==> src/rtl/risc0_exec_sequencer_if.sv <==
// Run-control bundle between the exec sequencer (master) and the executor / segment writer / host (slave).
// Carries start/config, the step handshake, the flush handshake and the status outputs.
interface risc0_exec_sequencer_if #(
    parameter int CYCLE_W = 64,
    parameter int STEP_W  = 8
);
    logic                start_execution;
    logic [31:0]         segment_threshold;
    logic [31:0]         max_cycles;
    logic                core_step;
    logic                core_step_done;
    logic                core_halt;
    logic                core_fault;
    logic [STEP_W-1:0]   core_step_cycles;
    logic                seg_flush_req;
    logic                seg_flush_last;
    logic                seg_flush_ack;
    logic [31:0]         seg_count;
    logic                busy;
    logic                execution_done;
    logic                execution_error;
    logic [1:0]          error_code;
    logic [CYCLE_W-1:0]  user_cycles;
    logic [CYCLE_W-1:0]  total_cycles;

    modport master (
        input  start_execution, segment_threshold, max_cycles,
        input  core_step_done, core_halt, core_fault, core_step_cycles,
        input  seg_flush_ack,
        output core_step, seg_flush_req, seg_flush_last, seg_count,
        output busy, execution_done, execution_error, error_code,
        output user_cycles, total_cycles
    );

    modport slave (
        output start_execution, segment_threshold, max_cycles,
        output core_step_done, core_halt, core_fault, core_step_cycles,
        output seg_flush_ack,
        input  core_step, seg_flush_req, seg_flush_last, seg_count,
        input  busy, execution_done, execution_error, error_code,
        input  user_cycles, total_cycles
    );
endinterface

==> src/rtl/risc0_exec_sequencer.sv <==
// Run-control sequencer: steps the executor one instruction at a time, accounts cycles, splits segments.
// Latency: start -> core_step next cycle; step_done/ack -> next action next cycle. Flush req held until ack.
module risc0_exec_sequencer #(
    parameter int CYCLE_W = 64,
    parameter int STEP_W  = 8
) (
    input  logic                      clk,
    input  logic                      rst_n,
    risc0_exec_sequencer_if.master    bus
);
    typedef enum logic [2:0] {
        S_IDLE, S_ISSUE, S_WAIT, S_FLUSH, S_DONE, S_ERROR
    } state_t;

    state_t              state_q, state_d;
    logic [31:0]         thr_q, thr_d, max_q, max_d;
    logic [31:0]         seg_user_q, seg_user_d, seg_count_q, seg_count_d;
    logic [CYCLE_W-1:0]  user_q, user_d, total_q, total_d;
    logic                last_q, last_d, done_q, done_d, err_q, err_d;
    logic [1:0]          code_q, code_d;
    logic                step_q, req_q, req_last_q, busy_q;
    logic [CYCLE_W-1:0]  user_add;
    logic [31:0]         seg_add;
    logic                run_busy;

    always_ff @(posedge clk or negedge rst_n) begin
        if (!rst_n) begin
            state_q     <= S_IDLE;
            thr_q       <= '0;
            max_q       <= '0;
            seg_user_q  <= '0;
            seg_count_q <= '0;
            user_q      <= '0;
            total_q     <= '0;
            last_q      <= 1'b0;
            done_q      <= 1'b0;
            err_q       <= 1'b0;
            code_q      <= '0;
            step_q      <= 1'b0;
            req_q       <= 1'b0;
            req_last_q  <= 1'b0;
            busy_q      <= 1'b0;
        end else begin
            state_q     <= state_d;
            thr_q       <= thr_d;
            max_q       <= max_d;
            seg_user_q  <= seg_user_d;
            seg_count_q <= seg_count_d;
            user_q      <= user_d;
            total_q     <= total_d;
            last_q      <= last_d;
            done_q      <= done_d;
            err_q       <= err_d;
            code_q      <= code_d;
            // Handshake outputs are decoded from the next state so they are flops, not state decode.
            step_q      <= (state_d == S_ISSUE);
            req_q       <= (state_d == S_FLUSH);
            req_last_q  <= (state_d == S_FLUSH) && last_d;
            busy_q      <= (state_d == S_ISSUE) || (state_d == S_WAIT) || (state_d == S_FLUSH);
        end
    end

    always_comb begin
        state_d     = state_q;
        thr_d       = thr_q;
        max_d       = max_q;
        seg_user_d  = seg_user_q;
        seg_count_d = seg_count_q;
        user_d      = user_q;
        total_d     = total_q;
        last_d      = last_q;
        done_d      = done_q;
        err_d       = err_q;
        code_d      = code_q;
        run_busy    = (state_q == S_ISSUE) || (state_q == S_WAIT) || (state_q == S_FLUSH);
        user_add    = user_q + CYCLE_W'(bus.core_step_cycles);
        seg_add     = seg_user_q + 32'(bus.core_step_cycles);

        if (run_busy) begin
            total_d = total_q + CYCLE_W'(1);
        end

        case (state_q)
            S_IDLE, S_DONE, S_ERROR: begin
                if (bus.start_execution) begin
                    thr_d       = bus.segment_threshold;
                    max_d       = bus.max_cycles;
                    seg_user_d  = '0;
                    seg_count_d = '0;
                    user_d      = '0;
                    total_d     = '0;
                    last_d      = 1'b0;
                    done_d      = 1'b0;
                    err_d       = 1'b0;
                    code_d      = 2'd0;
                    if (bus.segment_threshold == 32'd0) begin
                        state_d = S_ERROR;
                        err_d   = 1'b1;
                        code_d  = 2'd3;
                    end else begin
                        state_d = S_ISSUE;
                    end
                end
            end
            S_ISSUE: state_d = S_WAIT;
            S_WAIT: begin
                if (bus.core_step_done) begin
                    user_d     = user_add;
                    seg_user_d = seg_add;
                    // Halt outranks the cycle limit so a terminating step still completes cleanly.
                    if (bus.core_fault) begin
                        state_d = S_ERROR;
                        err_d   = 1'b1;
                        code_d  = 2'd1;
                    end else if (bus.core_halt) begin
                        state_d = S_FLUSH;
                        last_d  = 1'b1;
                    end else if ((max_q != 32'd0) && (user_add > CYCLE_W'(max_q))) begin
                        state_d = S_ERROR;
                        err_d   = 1'b1;
                        code_d  = 2'd2;
                    end else if (seg_add >= thr_q) begin
                        state_d = S_FLUSH;
                        last_d  = 1'b0;
                    end else begin
                        state_d = S_ISSUE;
                    end
                end
            end
            S_FLUSH: begin
                if (bus.seg_flush_ack) begin
                    seg_count_d = seg_count_q + 32'd1;
                    seg_user_d  = '0;
                    if (last_q) begin
                        state_d = S_DONE;
                        done_d  = 1'b1;
                    end else begin
                        state_d = S_ISSUE;
                    end
                end
            end
            default: state_d = S_IDLE;
        endcase
    end

    assign bus.core_step       = step_q;
    assign bus.seg_flush_req   = req_q;
    assign bus.seg_flush_last  = req_last_q;
    assign bus.seg_count       = seg_count_q;
    assign bus.busy            = busy_q;
    assign bus.execution_done  = done_q;
    assign bus.execution_error = err_q;
    assign bus.error_code      = code_q;
    assign bus.user_cycles     = user_q;
    assign bus.total_cycles    = total_q;
endmodule

==> src/flat_wrapper.sv <==
// flat-port wrapper written by rule: the top's interface ports become plain ports
module risc0_exec_sequencer_flat 
#(
    parameter int CYCLE_W = 64,
    parameter int STEP_W  = 8
)
  (clk, rst_n, bus_start_execution, bus_segment_threshold, bus_max_cycles, bus_core_step_done, bus_core_halt, bus_core_fault, bus_core_step_cycles, bus_seg_flush_ack, bus_core_step, bus_seg_flush_req, bus_seg_flush_last, bus_seg_count, bus_busy, bus_execution_done, bus_execution_error, bus_error_code, bus_user_cycles, bus_total_cycles);
  risc0_exec_sequencer_if #(.CYCLE_W(CYCLE_W), .STEP_W(STEP_W)) bus_i ();
  input  logic clk;
  input  logic rst_n;
  input wire logic [$bits(bus_i.start_execution)-1:0] bus_start_execution;
  input wire logic [$bits(bus_i.segment_threshold)-1:0] bus_segment_threshold;
  input wire logic [$bits(bus_i.max_cycles)-1:0] bus_max_cycles;
  input wire logic [$bits(bus_i.core_step_done)-1:0] bus_core_step_done;
  input wire logic [$bits(bus_i.core_halt)-1:0] bus_core_halt;
  input wire logic [$bits(bus_i.core_fault)-1:0] bus_core_fault;
  input wire logic [$bits(bus_i.core_step_cycles)-1:0] bus_core_step_cycles;
  input wire logic [$bits(bus_i.seg_flush_ack)-1:0] bus_seg_flush_ack;
  output wire logic [$bits(bus_i.core_step)-1:0] bus_core_step;
  output wire logic [$bits(bus_i.seg_flush_req)-1:0] bus_seg_flush_req;
  output wire logic [$bits(bus_i.seg_flush_last)-1:0] bus_seg_flush_last;
  output wire logic [$bits(bus_i.seg_count)-1:0] bus_seg_count;
  output wire logic [$bits(bus_i.busy)-1:0] bus_busy;
  output wire logic [$bits(bus_i.execution_done)-1:0] bus_execution_done;
  output wire logic [$bits(bus_i.execution_error)-1:0] bus_execution_error;
  output wire logic [$bits(bus_i.error_code)-1:0] bus_error_code;
  output wire logic [$bits(bus_i.user_cycles)-1:0] bus_user_cycles;
  output wire logic [$bits(bus_i.total_cycles)-1:0] bus_total_cycles;
  assign bus_i.start_execution = bus_start_execution;
  assign bus_i.segment_threshold = bus_segment_threshold;
  assign bus_i.max_cycles = bus_max_cycles;
  assign bus_i.core_step_done = bus_core_step_done;
  assign bus_i.core_halt = bus_core_halt;
  assign bus_i.core_fault = bus_core_fault;
  assign bus_i.core_step_cycles = bus_core_step_cycles;
  assign bus_i.seg_flush_ack = bus_seg_flush_ack;
  assign bus_core_step = bus_i.core_step;
  assign bus_seg_flush_req = bus_i.seg_flush_req;
  assign bus_seg_flush_last = bus_i.seg_flush_last;
  assign bus_seg_count = bus_i.seg_count;
  assign bus_busy = bus_i.busy;
  assign bus_execution_done = bus_i.execution_done;
  assign bus_execution_error = bus_i.execution_error;
  assign bus_error_code = bus_i.error_code;
  assign bus_user_cycles = bus_i.user_cycles;
  assign bus_total_cycles = bus_i.total_cycles;
  risc0_exec_sequencer #(.CYCLE_W(CYCLE_W), .STEP_W(STEP_W)) u_core (.clk(clk), .rst_n(rst_n), .bus(bus_i));
endmodule
==> config.mk <==
export PLATFORM = ihp-sg13g2
export DESIGN_NAME = risc0_exec_sequencer_flat
export DESIGN_NICKNAME = d
export VERILOG_FILES = /design/src/rtl/risc0_exec_sequencer_if.sv /design/src/rtl/risc0_exec_sequencer.sv /design/src/flat_wrapper.sv
export SDC_FILE = /design/constraint.sdc
export NUM_CORES = 1
export LEC_CHECK = 0
export BUFFER_PORTS_ARGS = -buffer_cell sg13g2_buf_2
export CAP_MARGIN = 0
export CORE_MARGIN = 20
export CORE_UTILIZATION = 35
export CTS_BUF_LIST = sg13g2_buf_8 sg13g2_buf_16
export DETAILED_ROUTE_END_ITERATION = 10
export PLACE_DENSITY = 0.62
export SLEW_MARGIN = 10
export SYNTH_ARGS = -nofsm -noshare
export SYNTH_HDL_FRONTEND = slang
export SYNTH_SLANG_ARGS = --single-unit
export TNS_END_PERCENT = 20
==> constraint.sdc <==
create_clock -name clk -period 3.6 [get_ports clk]
set_clock_uncertainty 0.15 [all_clocks]
set_input_delay 0.9 -clock clk [delete_from_list [all_inputs] [get_ports clk]]
set_output_delay 0.9 -clock clk [all_outputs]
set_load 0.02 [all_outputs]
==> results of run 1 <==
-- Yosys cell counts, drive strengths merged, types with 29 or more instances --
cell type | number | area share (%)
nand4 | 71 | 2.3
nor2 | 210 | 4.6
a21oi | 134 | 3.7
nor2b | 29 | 0.78
nor4 | 46 | 1.6
a221oi | 35 | 1.5
xnor2 | 87 | 3.8
inv | 100 | 1.6
nand2b | 33 | 0.89
mux2 | 46 | 2.5
and2 | 55 | 1.5
o21ai | 283 | 7.6
nand2 | 244 | 5.3
a21o | 57 | 2.2
nand3 | 113 | 3.0
buf | 341 | 8.5
dfrbpq | 268 | 39
xor2 | 58 | 2.5
nor3 | 70 | 2.0
-- final timing paths --
| path | from | slack, ns | end |
|---|---|---|---|
| worst max-delay path | bus_core_step_cycles[6] | 0.10 | u_core.bus.busy$_DFF_PN0_ |
| worst min-delay path | u_core.bus.execution_done$_DFFE_PN0P_ | 0.14 | u_core.bus.execution_done$_DFFE_PN0P_ |
| worst max register to register | u_core.bus.user_cycles[8]$_DFFE_PN0P_ | 0.32 | u_core.bus.busy$_DFF_PN0_ |
| worst min register to register | u_core.bus.execution_done$_DFFE_PN0P_ | 0.14 | u_core.bus.execution_done$_DFFE_PN0P_ |
| max in group asynchronous | rst_n | 1.65 | u_core.seg_user_q[20]$_DFFE_PN0P_ |
| min in group asynchronous | rst_n | 0.89 | u_core.bus.total_cycles[40]$_DFF_PN0_ |
-- state kept, by name, summed over array words and instances (netlist names), 2 cells and up --
name / flops
u_core.bus.seg_count: 32
u_core.bus.user_cycles: 64
u_core.max_q: 32
u_core.state_q: 3
u_core.thr_q: 32
u_core.seg_user_q: 32
u_core.bus.total_cycles: 64
u_core.bus.error_code: 2
-- repair_timing --
action	in CTS	in global routing
setup buffers	0	4
gates resized for setup	0	2
endpoints found under the setup margin	0	6
-- worst max-delay path, stage by stage --
cell      delay [ns]
buf_2           0.10
xnor2_1         0.18
or4_1           0.29
nor2_2          0.10
nand3_1         0.15
a21oi_1         0.19
mux2_1          0.21
a221oi_1        0.17
nand4_1         0.21
nor4_2          0.18
a21oi_1         0.10
a221oi_1        0.21
buf_2           0.17
a22oi_1         0.11
and2_1          0.13
a21o_1          0.11
-- routing by layer --
metal	vias to the layer above	wire length, µm
Metal1	8865	-
Metal2	8412	45500
Metal3	503	35200
Metal4	0	3470
Metal5	-	0
-- final cells by class --
| type | count | share of cell area, % |
|---|---|---|
| Sequential cell | 268 | 35.1 |
| Inverter | 100 | 1.46 |
| Timing Repair Buffer | 531 | 11.8 |
| Clock inverter | 1 | 0.0291 |
| Clock buffer | 49 | 5.94 |
| Multi-Input combinational cell | 1710 | 45.7 |
-- power groups by stage --
stage          combinational (mW)  sequential (mW)  clock (mW)
6_report                     2.95             5.21        2.98
2_1_floorplan                2.29             4.96           0
3_3_place_gp                 2.86             5.24           0
5_1_grt                      3.28             5.27        3.13
3_5_place_dp                 2.93             5.24           0
4_1_cts                      2.94             5.21        3.01
-- per-stage QoR --
stage / total power [mW] / hold WS (ns) / setup WS, ns / utilization, %
2_1_floorplan: 7.25 / 0.129 / 0.179 / -
5_1_grt: 11.7 / 0.168 / -0.0133 / 39.5
6_report: 11.1 / 0.144 / 0.104 / 39.5
3_5_place_dp: 8.17 / 0.131 / -0.193 / 37.1
4_1_cts: 11.2 / 0.144 / 0.146 / 39.4
3_3_place_gp: 8.09 / 0.124 / -0.0942 / 37.1
-- logic make-up after synthesis --
kind of cell / after synthesis / synth area share [%]
flip-flops: 268 / 39.0
XOR/XNOR: 145 / 6.26
buffers and inverters: 441 / 10.1
multiplexers: 46 / 2.48
AND/OR/NAND/NOR: 982 / 26.2
AO/OA/AOI/OAI: 537 / 15.9
==> flow_summary.json, run 1 <==
{
  "hold_violations": 0,
  "hpwl_um": 67900,
  "cts.hold.buffers_added": 0,
  "maxSlewHeadroom_pct": 80.3,
  "hold_path_class": "flip-flop to flip-flop",
  "nFillCells": 6031,
  "ys_ff_latch": 268,
  "endpoint_kind": "flip-flop",
  "die_w_um": 350,
  "status": "completed",
  "grt_pass1_vias": 17400,
  "fin_tns_setup_ns": 0,
  "p_leak_nw": 3760,
  "drt_wl_total_um": 84200,
  "hold_path_depth": 2,
  "io_buffers": 246,
  "start_kind": "input port",
  "ys_seq_area_share_pct": 39.0,
  "path_class": "input port to flip-flop",
  "grt_busiest_layer": "Metal2",
  "diodes": 0,
  "design_area_um2": 37400,
  "multi_input_area_um2": 17100,
  "routedWlPerCell_um": 31.7,
  "fin_crit_sh_pct": 97.1,
  "critPathArrivalTime_ns": 3.51,
  "drv_slew": 0,
  "antenna_found_initial": 0,
  "pwr-share-seq_pct": 46.8,
  "drtPass1Iterations": 5,
  "cts_root_buf": "buf_16",
  "vdd_drop_max_uv": 13700,
  "die_y_um": 350,
  "register_area_um2": 13100,
  "cts_tree": "built",
  "synth_cell_types": 37,
  "power_frac_comb_pct": 26.5,
  "placed_area_um2": 35100,
  "core-area_um2": 94800,
  "grt_max_degree": 9,
  "switchingPower_mw": 3.25,
  "worst_ep_required_time_ns": 3.61,
  "nWellTaps": 0,
  "use_metal4_pct": 0.349,
  "final_cell_mix": "o21ai_1, dfrbpq_1, buf_1, buf_2, nand2_1",
  "drt_iter0_markers": 1200,
  "path_clk_slew_ns": 0.03,
  "initial_core_util_pct": 35.5,
  "synth_ff_type": "dfrbpq_1",
  "cts_buffer_depth": 3,
  "io-pin-count": 247,
  "power.internal_mw": 7.88,
  "grt_pass1_wl_um": 125000,
  "dp_cells": 2605,
  "vias": 17800,
  "clock.fmax_ghz": 0.286,
  "grt.total_usage_pct": 8.68,
  "final_common_cell": "o21ai_1",
  "dieArea_um2": 122000,
  "setup_viol": 0,
  "area_growth_pct": 11.3,
  "rows": 81,
  "metal2_usage_pct": 22.5,
  "nNetsFinal": 2733,
  "drt-vias-per-instance": 6.69,
  "clockPowerShare_pct": 26.7,
  "yosysWarnings": 1,
  "clock_latency_ns": 0.28,
  "overflow": 0,
  "switching_share_pct": 29.2,
  "path_max_fanout": 5,
  "power_density_nw_per_um2": 298,
  "drc": 0,
  "synthesis.area_um2": 33600,
  "maxCapViolations": 0,
  "drv_fanout": 0,
  "layout.cells.non_filler": 2659,
  "syn-num-nets": 2498,
  "h-tree-depth": 3,
  "grt.metal3_usage_pct": 12.9,
  "syn_area_per_cell_um2": 13.9,
  "rr_worst_depth": 15,
  "routabilityCongestion": 0.501,
  "cts_buffers": 43,
  "drive_gt1_share_pct": 13.1,
  "ant_nets": 0,
  "max_slew.worst_pin.slew_ns": 0.493,
  "syn_inst": 2419,
  "clock_sinks": 268,
  "finalCriticalPeriod_ns": 3.50
}
(Power assumes the default switching activity.)
==> inputs of run 2 (changes only) <==
--- a/config.mk
+++ b/config.mk
@@ -5,13 +5,14 @@
 export SDC_FILE = /design/constraint.sdc
 export NUM_CORES = 1
 export LEC_CHECK = 0
+export ABC_AREA = 1
 export BUFFER_PORTS_ARGS = -buffer_cell sg13g2_buf_2
 export CAP_MARGIN = 0
 export CORE_MARGIN = 20
 export CORE_UTILIZATION = 35
 export CTS_BUF_LIST = sg13g2_buf_8 sg13g2_buf_16
 export DETAILED_ROUTE_END_ITERATION = 10
-export PLACE_DENSITY = 0.62
+export PLACE_DENSITY = 0.63
 export SLEW_MARGIN = 10
 export SYNTH_ARGS = -nofsm -noshare
 export SYNTH_HDL_FRONTEND = slang
==> constraint.sdc (replaced) <==
create_clock -name clk -period 4.33 [get_ports clk]
set_clock_uncertainty 0.15 [all_clocks]
set_input_delay 1.0825 -clock clk [delete_from_list [all_inputs] [get_ports clk]]
set_output_delay 1.0825 -clock clk [all_outputs]
set_load 0.02 [all_outputs]
==> run 2 against run 1 <==
Final cell count is 10% lower. Non-clock buffer count is 106 lower. Via count is 20% lower. Die area is 15% lower. Synthesized cell count is 18% lower. Register-to-register slack better by 0.36 ns. Core utilization is 3.1 points higher. Setup slack better by 0.10 ns. Combinational power is 41% lower. Final area is 12% lower. Clock power is 18% lower. Critical path type unchanged. Largest power group unchanged.
==> flow_summary.json, run 2 <==
{
  "cts_buffers": 43,
  "hold_path_class": "flip-flop to flip-flop",
  "grt.total_usage_pct": 8.10,
  "synth_area_leaders": "dfrbpq_1, nand2_1, o21ai_1, inv_1, nor2_1",
  "endpoint_kind": "flip-flop",
  "hold_slack_ns": 0.145,
  "syn_area_per_cell_um2": 14.0,
  "register_area_um2": 13100,
  "finalCriticalPeriod_ns": 4.12,
  "yosysMostFrequentCell": "nand2_1",
  "r2r_slack_ns": 0.68,
  "yosysWarnings": 1,
  "ys_ff_latch": 268,
  "synth_cell_types": 35,
  "vias": 14100,
  "io-pin-count": 247,
  "clock_sinks": 268,
  "power_frac_comb_pct": 20.8,
  "syn-num-nets": 2072,
  "diodes": 0,
  "cpMaxStageDelayCell": "nand4_1",
  "routabilityCongestion": 0.553,
  "clock_latency_ns": 0.27,
  "drive_gt1_share_pct": 17.0,
  "synth_ff_type": "dfrbpq_1",
  "pwr-share-seq_pct": 50.0,
  "cts.hold.buffers_added": 0,
  "routedWlPerCell_um": 27.6,
  "fin_tns_setup_ns": 0,
  "grt_pass1_vias": 14400,
  "nWellTaps": 0,
  "clockPowerShare_pct": 29.2,
  "ys_seq_area_share_pct": 47.1,
  "h-tree-depth": 3,
  "initial_core_util_pct": 35.9,
  "grt_pass1_wl_um": 99200,
  "critPathMostFrequentCell": "nand2_2",
  "fin_crit_sh_pct": 95.2,
  "switching_share_pct": 25.1,
  "final_common_cell": "nand2_1",
  "synth_top_area_share_pct": 47.1,
  "power_density_nw_per_um2": 254,
  "multi_input_area_um2": 12700,
  "nNetsFinal": 2454,
  "hpwl_um": 53000,
  "antenna_found_initial": 0,
  "drt-vias-per-instance": 5.94,
  "nFillCells": 4780,
  "drv_slew": 0,
  "start_kind": "input port",
  "die_w_um": 322,
  "drc": 0,
  "critPathTopFamily": "simple AND/OR/NAND/NOR gates",
  "core-area_um2": 77700,
  "cts_buffer_depth": 3,
  "critPathArrivalTime_ns": 4.12,
  "switchingPower_mw": 2.11,
  "synthesis.area_um2": 27900,
  "rows": 73,
  "ant_nets": 0,
  "cts_tree": "built",
  "area_growth_pct": 18.6,
  "power.internal_mw": 6.28,
  "drv_fanout": 0,
  "setup_viol": 0,
  "drt_wl_total_um": 65700,
  "max_stage_delay_ns": 0.17,
  "vdd_drop_max_uv": 6670,
  "dieArea_um2": 104000,
  "worstPathBufferInverterCount": 4,
  "hold_violations": 0,
  "p_leak_nw": 2970,
  "path_max_fanout": 4,
  "grt_max_degree": 9,
  "path_clk_slew_ns": 0.02,
  "cts_root_buf": "buf_16",
  "die_y_um": 322,
  "worst_ep_required_time_ns": 4.33,
  "rsz0062_at_grt": "true",
  "drtPass1Iterations": 4,
  "overflow": 0,
  "maxSlewHeadroom_pct": 81.4,
  "max_slew.worst_pin.slew_ns": 0.468,
  "path_class": "input port to flip-flop",
  "maxCapViolations": 0,
  "clock.fmax_ghz": 0.243,
  "drt_iter0_markers": 734,
  "status": "completed",
  "synth_top_area_cell": "dfrbpq_1",
  "syn_inst": 1993,
  "yosys-top-cells-count": "nand2_1, dfrbpq_1, inv_1, o21ai_1, nor2_1",
  "final_cell_mix": "nand2_1, dfrbpq_1, buf_2, inv_1, o21ai_1",
  "io_buffers": 246
}
-- run 2: cell types whose count changed after synthesis, moves of 42 or more --
cell | previous run | this run
nand2_1 | 243 | 433
inv_1 | 99 | 240
buf_2 | 58 | 6
buf_1 | 258 | 73
a21oi_1 | 128 | 62
nand4_1 | 71 | 29
xor2_1 | 58 | 9
a21o_1 | 57 | 3
o21ai_1 | 283 | 187
and2_1 | 55 | 11
-- run 2: area by class of cell --
class / count / share of cell area, %
Clock buffer: 49 / 6.72
Clock inverter: 1 / 0.0329
Inverter: 243 / 4.04
Multi-Input combinational cell: 1394 / 38.5
Sequential cell: 268 / 39.7
Timing Repair Buffer: 425 / 11.0
-- run 2: worst paths after layout --
check | depth (start not counted) | start | end
max in group asynchronous | 5 | rst_n | u_core.bus.user_cycles[39]$_DFFE_PN0P_
worst max register to register | 26 | u_core.state_q[2]$_DFF_PN0_ | u_core.bus.total_cycles[61]$_DFF_PN0_
min in group asynchronous | 1 | rst_n | u_core.bus.seg_count[3]$_DFFE_PN0P_
worst min register to register | 2 | u_core.seg_user_q[19]$_DFFE_PN0P_ | u_core.seg_user_q[19]$_DFFE_PN0P_
worst min-delay path | 2 | u_core.seg_user_q[19]$_DFFE_PN0P_ | u_core.seg_user_q[19]$_DFFE_PN0P_
worst max-delay path | 36 | bus_core_step_cycles[1] | u_core.bus.seg_flush_last$_DFF_PN0_
-- run 2: power groups by stage --
stage | Combinational (mW) | Clock, mW | Sequential (mW)
2_1_floorplan | 1.15 | 0 | 4.19
3_3_place_gp | 1.69 | 0 | 4.22
3_5_place_dp | 1.72 | 0 | 4.23
4_1_cts | 1.73 | 2.48 | 4.20
5_1_grt | 1.97 | 2.56 | 4.24
6_report | 1.75 | 2.45 | 4.20
-- run 2: per-stage QoR --
step	instances	utilization [%]	setup WS, ns	power [mW]	instance area (µm²)
detailed placement	2289	39.1	-0.154	5.95	30400
finish	2380	42.5	0.207	8.40	33100
global route	2380	42.5	-0.0908	8.77	33100
global placement	2289	39.1	0.0114	5.91	30400
CTS	2339	41.9	0.177	8.41	32600
floorplan	1993	-	0.172	5.34	27900
-- run 2: what timing repair did --
| action | CTS | global route |
|---|---|---|
| endpoints found under the setup margin | 0 | 10 |
| resized for setup | 0 | 25 |
| hold endpoints to repair | 0 | 0 |
| setup buffers | 0 | 41 |
-- run 2: layer usage --
layer   track usage, %  vias up  routed length, µm
Metal3            13.7      262              30100
Metal1               -     7403                  -
Metal2            19.1     6475              34100
Metal5               0        -                  0
Metal4           0.144        0               1520
-- run 2: logic make-up (layout without fill, tap and decap cells) --
family | Yosys count | after routing | share of synthesized area (%)
and+or+nand+nor | 1042 | 1042 | 31.6
buffers and inverters | 331 | 718 | 7.48
DFF | 268 | 268 | 47.1
AOI/OAI and AO/OA | 260 | 260 | 8.56
xor gates and xnor gates | 55 | 55 | 2.86
muxes | 37 | 37 | 2.41
-- run 2: worst min-delay path, cell delays in order, from the launching register on --
cell      delay [ns]
dfrbpq_1        0.17
nand2_1         0.04
o21ai_1         0.04
==> inputs of run 3 (changes only) <==
--- a/config.mk
+++ b/config.mk
@@ -5,14 +5,13 @@
 export SDC_FILE = /design/constraint.sdc
 export NUM_CORES = 1
 export LEC_CHECK = 0
-export ABC_AREA = 1
 export BUFFER_PORTS_ARGS = -buffer_cell sg13g2_buf_2
 export CAP_MARGIN = 0
 export CORE_MARGIN = 20
 export CORE_UTILIZATION = 35
 export CTS_BUF_LIST = sg13g2_buf_8 sg13g2_buf_16
 export DETAILED_ROUTE_END_ITERATION = 10
-export PLACE_DENSITY = 0.63
+export PLACE_DENSITY = 0.62
 export SLEW_MARGIN = 10
 export SYNTH_ARGS = -nofsm -noshare
 export SYNTH_HDL_FRONTEND = slang
==> run 3 against run 2 <==
Power is 9.0% higher. First-iteration DRC count grew 43%. Via count rose by 22%. Critical endpoint unchanged. Worst hold slack lost 0.0094 ns. Sequential power increased by 3%. Combinational power is 35% higher. Critical path type unchanged. Clock-buffer cell count stayed put. Die area up 18%. Global-route usage rose by 0.47 points. Final cell count is 6.8% higher.
==> flow_summary.json, run 3 (synthesis gave the netlist of run 1 again) <==
{
  "register_area_um2": 13100,
  "clock.fmax_ghz": 0.243,
  "io-pin-count": 247,
  "nWellTaps": 0,
  "multi_input_area_um2": 17100,
  "dp_cells": 2491,
  "cpMaxStageDelayCell": "a221oi_1",
  "hold_path_class": "flip-flop to flip-flop",
  "start_kind": "input port",
  "drv_fanout": 0,
  "overflow": 0,
  "drv_slew": 0,
  "drt_wl_total_um": 83000,
  "vias": 17300,
  "hold_path_depth": 2,
  "vdd_drop_max_uv": 4570,
  "hold_slack_ns": 0.136,
  "cts_buffers": 43,
  "core-area_um2": 94800,
  "path_clk_slew_ns": 0.03,
  "power_density_nw_per_um2": 251,
  "fin_crit_sh_pct": 95.1,
  "worst_ep_required_time_ns": 4.34,
  "drt_iter0_markers": 1049,
  "critPathMostFrequentCell": "buf_1",
  "endpoint_kind": "flip-flop",
  "cts_buffer_depth": 3,
  "path_class": "input port to flip-flop",
  "initial_core_util_pct": 35.5,
  "area_growth_pct": 8.44,
  "path_max_fanout": 7,
  "clock_sinks": 268,
  "die_y_um": 350,
  "path_cells": "buf_2 -> buf_1 -> o21ai_1 -> a21oi_2 -> buf_1 -> nand3_1 -> a21oi_1 -> mux2_1 -> a221oi_1 -> nand4_1 -> nor4_2 -> a21oi_1 -> a221oi_1 -> buf_1 -> a21o_1 -> a21o_1 -> and3_1",
  "fin_tns_setup_ns": 0,
  "finalCriticalPeriod_ns": 4.12,
  "rows": 81,
  "design_area_um2": 36500,
  "cts_resized": 0,
  "status": "completed",
  "routabilityCongestion": 0.500,
  "placed_area_um2": 34200,
  "drive_gt1_share_pct": 13.1,
  "critPathArrivalTime_ns": 4.12,
  "final_common_cell": "o21ai_1",
  "hold_violations": 0,
  "grt_pass1_vias": 16800,
  "p_leak_nw": 3810,
  "max_slew.worst_pin.slew_ns": 0.540,
  "antenna_found_initial": 0,
  "nFillCells": 6098,
  "routedWlPerCell_um": 32.6,
  "maxCapViolations": 0,
  "final_cell_mix": "o21ai_1, dfrbpq_1, buf_2, nand2_1, nor2_1",
  "h-tree-depth": 3,
  "p_total_mw": 9.16,
  "io_buffers": 246,
  "clock_latency_ns": 0.28,
  "die_w_um": 350,
  "rr_worst_depth": 15,
  "layout.cells.non_filler": 2543,
  "grt.total_usage_pct": 8.57,
  "dieArea_um2": 122000,
  "cts_tree": "built",
  "ant_nets": 0,
  "nNetsFinal": 2617,
  "drtPass1Iterations": 4,
  "grt_pass1_wl_um": 123000,
  "diodes": 0,
  "rsz0062_at_grt": "false",
  "drt-vias-per-instance": 6.81,
  "cts_root_buf": "buf_16",
  "setup_viol": 0,
  "drc": 0,
  "maxSlewHeadroom_pct": 78.4,
  "max_stage_delay_ns": 0.39,
  "hpwl_um": 66500,
  "grt_max_degree": 9
}
## run 3: report_power, final
group / switching [mW] / internal (mW)
combinational: 1.48 / 0.888
clock: 0.812 / 1.65
sequential: 0.364 / 3.96
## run 3: layer usage
layer   vias up  wire (µm)  GRT usage, %
Metal1     8623          -             -
Metal5        -         12             0
Metal3      532      34400          12.7
Metal2     8159      44600          22.1
Metal4        4       3960         0.477
## run 3: repair_timing
item	CTS	global route
setup buffers	0	2
hold endpoints to repair	0	0
setup endpoints to repair	0	6
hold buffers	0	0
## run 3: path summary, 6_finish.rpt
check | endpoint | slack [ns] | start
max | u_core.bus.seg_flush_last$_DFF_PN0_ | 0.21 | bus_core_step_cycles[1]
min | u_core.bus.execution_done$_DFFE_PN0P_ | 0.14 | u_core.bus.execution_done$_DFFE_PN0P_
max reg2reg | u_core.bus.seg_flush_last$_DFF_PN0_ | 0.73 | u_core.bus.user_cycles[9]$_DFFE_PN0P_
min reg2reg | u_core.bus.execution_done$_DFFE_PN0P_ | 0.14 | u_core.bus.execution_done$_DFFE_PN0P_
max in group asynchronous | u_core.seg_user_q[11]$_DFFE_PN0P_ | 2.10 | rst_n
min in group asynchronous | u_core.bus.seg_count[0]$_DFFE_PN0P_ | 1.12 | rst_n
## run 3: critical path: cells and delay by family
kind / cells / cell delay [ns]
AO/OA/AOI/OAI: 8 / 1.51
buffers and inverters: 4 / 0.64
multiplexers: 1 / 0.20
AND/OR/NAND/NOR: 4 / 0.70
## run 3: final cells by class
cell class | instances | area share (%)
clock buffers | 49 | 6.10
clock inverters | 1 | 0.0299
inverters | 100 | 1.50
multi-input cells | 1710 | 46.9
flip-flops and latches | 268 | 36.0
repair buffers | 415 | 9.52
## run 3: per-stage QoR
stage	worst slack, ns	util [%]
2_1_floorplan	0.727	-
3_3_place_gp	-0.0752	36.1
3_5_place_dp	-0.120	36.1
4_1_cts	0.177	38.5
5_1_grt	0.00413	38.5
6_report	0.212	38.5
